===== src/rtl/game_pkg.sv =====
// rtl/game_pkg.sv - shared state encodings, pixel constants and helpers for the collision game
package game_pkg;

    typedef enum logic [1:0] {
        ST_IDLE  = 2'b00,
        ST_PLAY  = 2'b01,
        ST_CRASH = 2'b10,
        ST_OVER  = 2'b11
    } game_state_e;

    localparam logic [11:0] BLACK     = 12'h000;
    localparam logic [9:0]  H_VISIBLE = 10'd640;
    localparam logic [9:0]  V_VISIBLE = 10'd480;

    function automatic logic [1:0] sat_dec2(input logic [1:0] v);
        return (v == 2'd0) ? 2'd0 : v - 2'd1;
    endfunction

endpackage


===== src/rtl/pixel_overlap_det.sv =====
// rtl/pixel_overlap_det.sv - registers the pixel stage and keeps a per-frame sticky overlap flag
module pixel_overlap_det
    import game_pkg::*;
(
    input  logic        clk,
    input  logic        reset_n,
    input  logic [9:0]  pix_row,
    input  logic [9:0]  pix_col,
    input  logic        video_on,
    input  logic [11:0] layer_a,
    input  logic [11:0] layer_b,
    input  logic        arm,
    input  logic        clr,
    output logic        sof,
    output logic        hit,
    output logic        hit_pending
);

    logic [9:0]  row_q;
    logic [9:0]  col_q;
    logic        von_q;
    logic [11:0] a_q;
    logic [11:0] b_q;

    always_ff @(posedge clk or negedge reset_n) begin
        if (!reset_n) begin
            row_q <= '0;
            col_q <= '0;
            von_q <= 1'b0;
            a_q   <= '0;
            b_q   <= '0;
        end else begin
            row_q <= pix_row;
            col_q <= pix_col;
            von_q <= video_on;
            a_q   <= layer_a;
            b_q   <= layer_b;
        end
    end

    assign sof = (row_q == 10'd0) && (col_q == 10'd0);
    assign hit = von_q && (row_q < V_VISIBLE) && (col_q < H_VISIBLE)
                 && (a_q != BLACK) && (b_q != BLACK);

    // At sof the old frame's verdict is consumed; a hit on the sof pixel seeds the new frame.
    always_ff @(posedge clk or negedge reset_n) begin
        if (!reset_n) begin
            hit_pending <= 1'b0;
        end else if (clr) begin
            hit_pending <= 1'b0;
        end else if (sof) begin
            hit_pending <= hit && arm;
        end else if (hit && arm) begin
            hit_pending <= 1'b1;
        end
    end

endmodule


===== src/rtl/collision_game_ctrl.sv =====
// rtl/collision_game_ctrl.sv - game FSM: lives, crash hold-off, game-over and high score tracking
module collision_game_ctrl
    import game_pkg::*;
#(
    parameter int LIVES       = 3,
    parameter int HOLD_FRAMES = 120
) (
    input  logic        clk,
    input  logic        reset_n,
    input  logic [9:0]  pix_row,
    input  logic [9:0]  pix_col,
    input  logic        video_on,
    input  logic [11:0] moving_cars_out,
    input  logic [11:0] player_car_out,
    input  logic [5:0]  score_in,
    input  logic        btn_start,
    output logic [1:0]  game_state,
    output logic        freeze,
    output logic [1:0]  lives,
    output logic [5:0]  high_score,
    output logic        crash_pulse
);

    localparam logic [1:0] LIVES_INIT = 2'(LIVES);
    localparam logic [7:0] HOLD_INIT  = 8'(HOLD_FRAMES);

    game_state_e state, state_nxt;
    logic [1:0]  lives_nxt;
    logic [7:0]  hold_cnt, hold_nxt;
    logic [5:0]  hs_nxt;
    logic        armed, armed_nxt;
    logic        crash_nxt;
    logic        clr_pend;
    logic        sof, hit, hit_pending;

    pixel_overlap_det u_det (
        .clk         (clk),
        .reset_n     (reset_n),
        .pix_row     (pix_row),
        .pix_col     (pix_col),
        .video_on    (video_on),
        .layer_a     (moving_cars_out),
        .layer_b     (player_car_out),
        .arm         (state == ST_PLAY),
        .clr         (clr_pend),
        .sof         (sof),
        .hit         (hit),
        .hit_pending (hit_pending)
    );

    always_comb begin
        state_nxt = state;
        lives_nxt = lives;
        hold_nxt  = hold_cnt;
        hs_nxt    = high_score;
        armed_nxt = armed;
        crash_nxt = 1'b0;
        clr_pend  = 1'b0;
        case (state)
            ST_IDLE: begin
                if (btn_start) begin
                    state_nxt = ST_PLAY;
                    lives_nxt = LIVES_INIT;
                    clr_pend  = 1'b1;
                end
            end
            ST_PLAY: begin
                if (sof && hit_pending) begin
                    crash_nxt = 1'b1;
                    lives_nxt = sat_dec2(lives);
                    if (lives_nxt == 2'd0) begin
                        state_nxt = ST_OVER;
                        armed_nxt = 1'b0;
                        if (score_in > high_score) hs_nxt = score_in;
                    end else begin
                        state_nxt = ST_CRASH;
                        hold_nxt  = HOLD_INIT;
                    end
                end
            end
            ST_CRASH: begin
                if (sof) begin
                    hold_nxt = (hold_cnt == 8'd0) ? 8'd0 : hold_cnt - 8'd1;
                    if (hold_cnt <= 8'd1) state_nxt = ST_PLAY;
                end
            end
            ST_OVER: begin
                // A held button must be released once before it can restart the game.
                if (!btn_start)  armed_nxt = 1'b1;
                else if (armed)  state_nxt = ST_IDLE;
            end
            default: state_nxt = ST_IDLE;
        endcase
    end

    always_ff @(posedge clk or negedge reset_n) begin
        if (!reset_n) begin
            state       <= ST_IDLE;
            freeze      <= 1'b1;
            lives       <= 2'd0;
            hold_cnt    <= 8'd0;
            high_score  <= 6'd0;
            armed       <= 1'b0;
            crash_pulse <= 1'b0;
        end else begin
            state       <= state_nxt;
            freeze      <= (state_nxt != ST_PLAY);
            lives       <= lives_nxt;
            hold_cnt    <= hold_nxt;
            high_score  <= hs_nxt;
            armed       <= armed_nxt;
            crash_pulse <= crash_nxt;
        end
    end

    assign game_state = state;

endmodule


===== config.mk =====
export PLATFORM = asap7
export DESIGN_NAME = collision_game_ctrl
export DESIGN_NICKNAME = d
export VERILOG_FILES = /design/src/rtl/game_pkg.sv /design/src/rtl/pixel_overlap_det.sv /design/src/rtl/collision_game_ctrl.sv
export SDC_FILE = /design/constraint.sdc
export NUM_CORES = 1
export LEC_CHECK = 0
export BUFFER_PORTS_ARGS = -buffer_cell BUFx4_ASAP7_75t_R
export CAP_MARGIN = 25
export CORE_UTILIZATION = 40
export CORNER = TC
export DETAILED_ROUTE_END_ITERATION = 8
export SKIP_CTS_REPAIR_TIMING = 1
export SYNTH_ARGS = -nofsm -noshare
export SYNTH_HDL_FRONTEND = slang
export SYNTH_SLANG_ARGS = --single-unit

===== constraint.sdc =====
# times in ps, capacitances in fF
create_clock -name clk -period 350 [get_ports clk]
set_clock_uncertainty 10 [all_clocks]
set_input_delay 35 -clock clk [delete_from_list [all_inputs] [get_ports clk]]
set_output_delay 35 -clock clk [all_outputs]
set_load 1 [all_outputs]

==> metrics.csv, run 1 <==
stage,metric,value,unit
pwr,Pwr Density,6010,nW/um^2
setup_path,crit path kind,reg -> reg,
finish,"most common cell after layout, fill and taps aside",BUFx2,
setup_path,Setup crit end kind,register,
finish,fin nets,491,
sta,Tcrit/Tclk final,0.803,
sta,setup violators final,0,
setup_path,cell mode on critical path,AND4x1,
sta,RSZ-0062 raised after global routing,false,
setup_path,crit path max fanout,11,
pwr,Leakage,42.0,nW
drt,M2 WL,258,um
floorplan,die area,136,um^2
setup_path,R2R depth,5,
run_status,failing checks,hold timing,
pwr,Cell Int Power,0.238,mW
setup_path,critical path depth,5,
sta,setup TNS,0,ps
setup_path,Worst Path Buf+Inv,0,
setup_path,FF-to-FF End,hold_cnt[2],
sta,Worst Tran Pin Value,175,ps
setup_path,Reg-to-Reg Start,u_det.col_q[7],
grt,GRT overflow,0,
sta,Max-slew headroom,0.453,
logic_synthesis,top-area cell type share of the netlist area,0.678,
place,GPL Wtd Cong,0.546,
sta,Final Max Slew Viols,0,
pwr,sequential share of power,0.509,
clock_tree,Clock Latency Late Sink,62,ps
logic_synthesis,Avg Inst Size Synth,0.189,um^2
drt,M4 WL,63,um
grt,pin count of the biggest net entering global routing,68,
clock_tree,"CTS clk-pin slew, worst paths",37,ps
floorplan,Initial Util,0.412,
place,I/O Buffers,65,
logic_synthesis,number of synthesized register bits,67,
clock_tree,clock sink total,67,
drt,drt pass-1 iters,4,
setup_path,WP data required,386,ps
sta,Tmin final,281,ps
logic_synthesis,register area share after synthesis,0.678,
clock_tree,Num CTS Buffers,9,
pwr,total power,0.344,mW
drt,Total Wirelength,732,um
grt,global-route wire length before repair,1050,um
finish,Inserted Diodes,0,
logic_synthesis,Synth area leaders,"DFFASRHQNx1 68%, AND4x1 4.4%, INVx1 2.7%, AND2x2 2.6%, AO21x1 2.3%",
finish,P&R area growth vs syn,52.7,%
setup_path,"Arr. time, crit path",317,ps
logic_synthesis,cell count after synthesis,198,
drt,DR iter-0 viols,64,
setup_path,Crit-path slowest cell,DFFASRHQNx1,
floorplan,Row Count,35,
pwr,sw power,0.106,mW
drt,via count,2834,
floorplan,Die Height,11.7,um
setup_path,flop2flop setup slack,69,ps
logic_synthesis,largest area contributor in the netlist,DFFASRHQNx1,
finish,share of post-route cells with drive strength above 1,0.481,
setup_path,crit path cell chain,"AND4x1, AND5x2, OA211x2, AND4x1, AO21x1",
clock_tree,Root Driver,BUFx2,
pwr,Gate power share,0.149,
grt,GR Util All Layers,0.0598,
run,max-cap viol count,0,
min_path,HP Class,in -> reg,
logic_synthesis,Yosys cell types,28,
min_path,Hold Crit Start,moving_cars_out[4],
setup_path,startpoint types,register,
place,Post-Place Cells,395,
logic_synthesis,Synth warnings,1,
min_path,hold depth,3,
drt,Final ANT Viol Nets,0,
clock_tree,CTS tree,done,
run_status,outcome,"finished, violations left",
pwr,switch share,0.308,
sta,Final Hold Vio Count,24,
sta,max frequency,3560,MHz
finish,Non-Filler Instances,511,
drt,post-DR vias/cell,5.55,
sta,Final Hold Slack,-2.49,ps
clock_tree,H-tree depth,3,
drt,M3 WL,377,um
floorplan,DIE WIDTH,11.7,um
pwr,Clock power frac,0.342,
floorplan,IO Pins,66,
drt,DRC viols,0,
finish,most frequent cells in the layout,"110 x BUFx2, 67 x DFFASRHQNx1, 67 x TIEHIx1",
grt,vias in the first global route,2428,
drt,post-DR wirelength/cell,1.43,um
min_path,WHS Endpoint,u_det.a_q[4],
pwr,worst vdd ir,0.00215,V
setup_path,Max stage delay on crit path,64,ps
finish,fillers,456,
logic_synthesis,Mapped Area,37.5,um^2
floorplan,core area,90.8,um^2
clock_tree,CTS max path bufs,2,
place,DP HPWL,477,um
setup_path,Crit path max-delay family,simple AND/OR/NAND/NOR gates,
==> per-layer routing <==
layer  vias to the layer above  part of all wire  track usage
M2                        1548              0.35        0.125
M4                          35             0.086       0.0364
M6                           0                 0            0
M5                           0             0.044       0.0251
M3                         146              0.52        0.110
M1                        1105                 -            -
M7                           -                 0            0
==> flip-flops by register name, indices dropped and copies added, names as in the netlist <==
signal / flops
freeze: 1
u_det.row_q: 10
u_det.col_q: 10
crash_pulse: 1
u_det.hit_pending: 1
high_score: 6
hold_cnt: 8
u_det.a_q: 12
u_det.b_q: 12
game_state: 2
armed: 1
u_det.von_q: 1
lives: 2
==> per-stage QoR <==
stage / worst slack (ps) / area (um^2) / utilization
after floorplan: 85.6 / 40.3 / -
after global placement: 79.3 / 48.7 / 0.536
after detailed placement: 75.1 / 48.7 / 0.536
after CTS: 71.0 / 49.8 / 0.549
after global routing: 59.0 / 57.2 / 0.630
final: 69.1 / 57.2 / 0.630
==> final cells by class <==
class | instances | area (um^2) | area share
Clock buffer | 9 | 0.656 | 0.0115
Clock inverter | 6 | 0.510 | 0.00892
Inverter | 25 | 1.12 | 0.0196
Multi-Input combinational cell | 101 | 10.5 | 0.184
Sequential cell | 67 | 25.4 | 0.444
Tap cell | 70 | 2.04 | 0.0357
Tie cell | 67 | 2.93 | 0.0512
Timing Repair Buffer | 166 | 14.0 | 0.245
==> cell usage after synthesis <==
cell type	number
AND5x1	4
OR4x1	2
NAND2x1	6
AOI221x1	1
MAJx2	2
TIEHIx1	1
OAI22x1	1
AND4x1	16
INVx2	2
NOR2x1	2
AND3x1	8
OA21x2	4
OR4x2	1
AND2x2	11
BUFx3	4
OA211x2	4
OR3x1	2
AND3x2	1
AO22x1	2
AND5x2	1
AO32x1	6
AOI21x1	4
OAI21x1	7
OR2x2	5
AO21x1	10
INVx1	23
AOI22x1	1
DFFASRHQNx1	67
==> worst reg2reg max path, stage delays in order, from the launching register on <==
cell and delay [ps]:
DFFASRHQNx1 64, AND4x1 34, AND5x2 49, OA211x2 53
AND4x1 40, AO21x1 17
==> worst max-delay path by stage <==
stage / startpoint / to
floorplan: u_det.col_q[7] / hold_cnt[0]
global placement: u_det.col_q[7] / hold_cnt[2]
detailed placement: game_state[0] / hold_cnt[2]
CTS: game_state[1] / hold_cnt[2]
global route: u_det.col_q[7] / hold_cnt[2]
finish: u_det.col_q[7] / hold_cnt[2]
==> cells by family (layout without fill, tap and decap cells) <==
family / Yosys count / count (layout) / synth area share
DFF: 67 / 67 / 0.678
and+or+nand+nor: 59 / 59 / 0.155
AOI/OAI and AO/OA: 40 / 40 / 0.120
buffers and inverters: 29 / 206 / 0.0393
adders and majority gates: 2 / 2 / 0.00701
other: 1 / 67 / 0.00117
==> power by group through the flow <==
stage | Sequential (mW) | Clock, mW | Combinational [mW]
after floorplan | 0.180 | 0 | 0.00999
after global placement | 0.181 | 0 | 0.0317
after detailed placement | 0.181 | 0 | 0.0318
after CTS | 0.175 | 0.119 | 0.0318
after global routing | 0.175 | 0.126 | 0.0540
final | 0.175 | 0.118 | 0.0512
(Power assumes the default switching activity.)
==> run 2: changes to the inputs <==
Settings changed: PLACE_DENSITY set to 0.66.
Clock period 350 ps to 242 ps, I/O delays scaled along.
==> metrics.csv, run 2 (synthesis results as in run 1) <==
stage,metric,value,unit,change
finish,share of post-route cells with drive strength above 1,0.521,,was 0.481
sta,Tcrit/Tclk final,1.08,,was 0.803
drt,post-DR vias/cell,5.40,,was 5.55
grt,GR Util All Layers,0.0644,,was 0.0598
sta,Max-slew headroom,0.575,,was 0.453
finish,P&R area growth vs syn,61.9,%,was 52.7%
drt,Final ANT Viol Nets,0,,unchanged
clock_tree,clock sink total,67,,unchanged
drt,M4 WL,81,um,was 63 um
run_status,outcome,"finished, violations left",,unchanged
pwr,sw power,0.164,mW,was 0.106 mW
grt,vias in the first global route,2594,,"was 2,428"
clock_tree,Clock Latency Late Sink,66,ps,was 62 ps
pwr,Gate power share,0.145,,was 0.149
place,Post-Place Cell Area,51.1,um^2,was 48.7 um^2
floorplan,core area,90.8,um^2,unchanged
clock_tree,CTS max path bufs,2,,unchanged
drt,M3 WL,392,um,was 377 um
drt,M2 WL,275,um,was 258 um
sta,setup violators final,19,,was 0
pwr,Cell Int Power,0.361,mW,was 0.238 mW
pwr,switch share,0.312,,was 0.308
drt,DRC viols,0,,unchanged
pwr,total power,0.525,mW,was 0.344 mW
drt,drt pass-1 iters,3,,was 4
sta,RSZ-0062 raised after global routing,true,,was false
setup_path,crit path max fanout,6,,was 11
setup_path,Setup crit end kind,register,,unchanged
floorplan,IO Pins,66,,unchanged
setup_path,crit path kind,reg -> reg,,unchanged
finish,Reg area,25.4,um^2,unchanged
grt,pin count of the biggest net entering global routing,34,,was 68
finish,most frequent cells in the layout,"110 x BUFx2, 67 x DFFASRHQNx1, 67 x TIEHIx1",,unchanged
sta,final worst slack,-20.3,ps,was 69.1 ps
pwr,Clock power frac,0.373,,was 0.342
pwr,worst vdd ir,0.00368,V,was 0.00215 V
finish,"most common cell after layout, fill and taps aside",BUFx2,,unchanged
drt,via count,2927,,"was 2,834"
run,max-cap viol count,0,,unchanged
run_status,failing checks,"hold timing, setup timing",,was hold timing
floorplan,Initial Util,0.412,,unchanged
min_path,HP Class,in -> reg,,unchanged
pwr,Pwr Density,8660,nW/um^2,was 6010 nW/um^2
finish,fin nets,521,,was 491
setup_path,startpoint types,register,,unchanged
place,I/O Buffers,65,,unchanged
floorplan,Die Height,11.7,um,unchanged
setup_path,"Arr. time, crit path",311,ps,was 317 ps
finish,final instance area,60.7,um^2,was 57.2 um^2
place,DP HPWL,531,um,was 477 um
floorplan,Row Count,35,,unchanged
sta,Final Hold Slack,-17.7,ps,was -2.49 ps
finish,area occupied by multi-input gates,10.7,um^2,was 10.5 um^2
setup_path,WP data required,290,ps,was 386 ps
pwr,Leakage,49.1,nW,was 42.0 nW
sta,Final Hold Vio Count,47,,was 24
sta,Final Max Slew Viols,0,,unchanged
clock_tree,CTS tree,done,,unchanged
clock_tree,Root Driver,BUFx2,,unchanged
floorplan,die area,136,um^2,unchanged
clock_tree,"CTS clk-pin slew, worst paths",40,ps,was 37 ps
pwr,sequential share of power,0.481,,was 0.509
sta,Worst Tran Pin Value,136,ps,was 175 ps
setup_path,flop2flop setup slack,-20,ps,was 69 ps
place,GPL Wtd Cong,0.544,,was 0.546
grt,GRT overflow,0,,unchanged
clock_tree,Num CTS Buffers,9,,unchanged
sta,Tmin final,262,ps,was 281 ps
drt,Total Wirelength,777,um,was 732 um
finish,fillers,440,,was 456
drt,DR iter-0 viols,84,,was 64
finish,biggest regs,"u_det.a_q x12, u_det.b_q x12",,unchanged
finish,Inserted Diodes,0,,unchanged
floorplan,DIE WIDTH,11.7,um,unchanged
clock_tree,H-tree depth,3,,unchanged
grt,global-route wire length before repair,1130,um,was 1050 um
sta,max frequency,3810,MHz,was 3560 MHz
drt,post-DR wirelength/cell,1.43,um,about the same
==> run 2: worst paths after layout <==
path / from / to / cells after the start
worst max register to register: u_det.col_q[8] / freeze / 5
worst max-delay path: u_det.col_q[8] / freeze / 5
min in group asynchronous: reset_n / u_det.a_q[2] / 5
worst min-delay path: moving_cars_out[1] / u_det.a_q[1] / 3
max in group asynchronous: reset_n / freeze / 5
worst min register to register: armed / armed / 1
==> run 2: area by class of cell <==
class                   instances  share of cell area
tie cells                      67              0.0483
multi-input cells             101               0.176
inverters                      25              0.0185
flip-flops and latches         67               0.419
well taps                      70              0.0337
clock buffers                  10              0.0137
clock inverters                 6              0.0130
repair buffers                196               0.278
==> run 2: critical path, stage by stage (launching register included) <==
cell         delay, ps
DFFASRHQNx1         65
AND4x1              35
AND5x2              40
AND4x1              40
AOI221x1            24
OR4x2               44
==> run 2: power by group through the flow <==
stage	logic, mW	clock network (mW)	registers (mW)
finish	0.0764	0.196	0.253
CTS	0.0482	0.197	0.253
global route	0.0808	0.211	0.253
global placement	0.0480	0	0.261
floorplan	0.0144	0	0.261
detailed placement	0.0482	0	0.261
==> run 2: per-stage QoR <==
| step | setup WS [ps] | instances | hold WS (ps) | utilization | TNS [ps] |
|---|---|---|---|---|---|
| final | -20.3 | 542 | -17.7 | 0.668 | -197 |
| after global routing | -27.7 | 542 | -23.2 | 0.668 | -352 |
| after CTS | -23.2 | 438 | -51.9 | 0.581 | -171 |
| after detailed placement | -16.0 | 422 | 26.8 | 0.563 | -92.5 |
| after global placement | -13.6 | 422 | 26.7 | 0.563 | -68.8 |
| after floorplan | -9.54 | 264 | -12.5 | - | -17.6 |
==> run 2: routing by layer <==
metal  up-vias  GRT usage  part of all wire
M7           -          0                 0
M6           0          0                 0
M5           0     0.0236             0.037
M4          35     0.0396              0.10
M3         167      0.123              0.50
M2        1559      0.132              0.35
M1        1166          -                 -
==> run 3: changes to the inputs <==
Settings changed: PLACE_DENSITY 0.66 to unset.
Clock period 242 ps to 270 ps, I/O delays scaled along.
==> metrics.csv, run 3 (synthesis results as in run 1) <==
stage,metric,value,unit,change
sta,Final Hold Vio Count,46,,was 47
grt,M3 usage,0.110,,was 0.123
clock_tree,"CTS clk-pin slew, worst paths",40,ps,about the same
setup_path,cell mode on critical path,AND4x1,,unchanged
clock_tree,H-tree depth,3,,unchanged
pwr,Pwr Density,7890,nW/um^2,was 8660 nW/um^2
sta,Worst Tran Pin Value,189,ps,was 136 ps
finish,Non-Filler Instances,522,,was 542
setup_path,Setup crit end kind,register,,unchanged
finish,fillers,463,,was 440
sta,Final Hold Slack,-13.8,ps,was -17.7 ps
finish,fin util,0.644,,was 0.668
finish,share of post-route cells with drive strength above 1,0.493,,was 0.521
setup_path,crit path cell chain,"AND4x1, AND5x2, OA211x2, AND4x1, AO21x1",,"was AND4x1, AND5x2, AND4x1, AOI221x1, OR4x2"
drt,M4 WL,63,um,was 81 um
finish,fin nets,501,,was 521
drt,M2 WL,278,um,was 275 um
grt,global-route wire length before repair,1090,um,was 1130 um
run_status,failing checks,hold timing,,"was hold timing, setup timing"
sta,Max-slew headroom,0.409,,was 0.575
drt,via count,2849,,"was 2,927"
drt,drt pass-1 iters,2,,was 3
setup_path,WP data required,308,ps,was 290 ps
min_path,HP Class,in -> reg,,unchanged
finish,P&R area growth vs syn,56.2,%,was 61.9%
place,I/O Buffers,65,,unchanged
clock_tree,Num CTS Buffers,9,,unchanged
grt,GR peak layer,M2,,unchanged
sta,Tmin final,266,ps,was 262 ps
place,GPL Wtd Cong,0.544,,about the same
drt,post-DR vias/cell,5.46,,was 5.40
drt,DR iter-0 viols,74,,was 84
setup_path,startpoint types,register,,unchanged
floorplan,Die Height,11.7,um,unchanged
setup_path,Worst Path Buf+Inv,0,,unchanged
run_status,outcome,"finished, violations left",,unchanged
place,DP HPWL,498,um,was 531 um
sta,setup TNS,0,ps,was -197 ps
finish,"most common cell after layout, fill and taps aside",BUFx2,,unchanged
finish,Inserted Diodes,0,,unchanged
floorplan,DIE WIDTH,11.7,um,unchanged
grt,pin count of the biggest net entering global routing,45,,was 34
sta,setup violators final,0,,was 19
sta,Final Max Slew Viols,0,,unchanged
setup_path,Crit-path slowest cell,DFFASRHQNx1,,unchanged
clock_tree,CTS max path bufs,2,,unchanged
finish,biggest regs,"u_det.a_q x12, u_det.b_q x12",,unchanged
setup_path,crit path kind,reg -> reg,,unchanged
setup_path,Max stage delay on crit path,66,ps,was 65 ps
setup_path,Crit path max-delay family,simple AND/OR/NAND/NOR gates,,unchanged
grt,GRT overflow,0,,unchanged
drt,M3 WL,349,um,was 392 um
drt,Total Wirelength,721,um,was 777 um
floorplan,core area,90.8,um^2,unchanged
pwr,worst vdd ir,0.00312,V,was 0.00368 V
run,max-cap viol count,0,,unchanged
sta,RSZ-0062 raised after global routing,true,,unchanged
floorplan,Row Count,35,,unchanged
drt,Final ANT Viol Nets,0,,unchanged
grt,GR Util M4,0.0423,,was 0.0396
clock_tree,Clock Latency Late Sink,64,ps,was 66 ps
drt,DRC viols,0,,unchanged
setup_path,crit path max fanout,9,,was 6
setup_path,"Arr. time, crit path",304,ps,was 311 ps
finish,most frequent cells in the layout,"111 x BUFx2, 67 x DFFASRHQNx1, 67 x TIEHIx1",,"was 110 x BUFx2, 67 x DFFASRHQNx1, 67 x TIEHIx1"
floorplan,IO Pins,66,,unchanged
place,Post-Place Cells,404,,was 422
grt,M2 Track Usage GR,0.135,,was 0.132
drt,post-DR wirelength/cell,1.38,um,was 1.43 um
grt,GR Util All Layers,0.0629,,was 0.0644
floorplan,Initial Util,0.412,,unchanged
clock_tree,Root Driver,BUFx2,,unchanged
sta,max frequency,3770,MHz,was 3810 MHz
pwr,Leakage,44.1,nW,was 49.1 nW
sta,Tcrit/Tclk final,0.983,,was 1.08
floorplan,die area,136,um^2,unchanged
grt,vias in the first global route,2448,,"was 2,594"
clock_tree,CTS tree,done,,unchanged
clock_tree,clock sink total,67,,unchanged
run 3: worst register-to-register path: cells and delay by family, from the launching register on:
| kind | cells | stage delay, ps |
|---|---|---|
| AO/OA/AOI/OAI | 2 | 64 |
| flip-flops | 1 | 66 |
| AND/OR/NAND/NOR | 3 | 111 |
run 3: worst paths after layout:
check / from / end / slack, ps / cells after the start
worst max-delay path: u_det.col_q[7] / hold_cnt[2] / 4 / 5
worst min-delay path: moving_cars_out[7] / u_det.a_q[7] / -14 / 3
worst max register to register: u_det.col_q[7] / hold_cnt[2] / 4 / 5
worst min register to register: armed / armed / 47 / 1
max in group asynchronous: reset_n / freeze / 109 / 5
min in group asynchronous: reset_n / u_det.b_q[8] / 12 / 5
run 3: layer usage:
metal | part of all wire | up-vias
M1 | - | 1126
M2 | 0.39 | 1545
M3 | 0.48 | 141
M4 | 0.087 | 37
M5 | 0.039 | 0
M6 | 0 | 0
M7 | 0 | -
run 3: area by class of cell:
cell class              count  area (um^2)  share of cell area
flip-flops and latches     67         25.4               0.434
well taps                  70         2.04              0.0349
inverters                  25         1.12              0.0192
repair buffers            176         14.9               0.255
clock inverters             6        0.802              0.0137
clock buffers              10        0.729              0.0125
tie cells                  67         2.93              0.0501
multi-input cells         101         10.5               0.180
run 3: where the power goes:
group          switching (mW)  total [mW]  internal [mW]
registers             0.00366       0.227          0.223
logic                  0.0256      0.0674         0.0418
clock network           0.117       0.167         0.0505
run 3: through the flow:
step                area [um^2]  power [mW]  setup WS (ps)
floorplan                  40.3       0.246           5.59
CTS                        51.0       0.439          -4.58
detailed placement         49.5       0.276           3.87
global route               58.5       0.479          -2.85
finish                     58.5       0.461           4.46
global placement           49.5       0.276           6.16
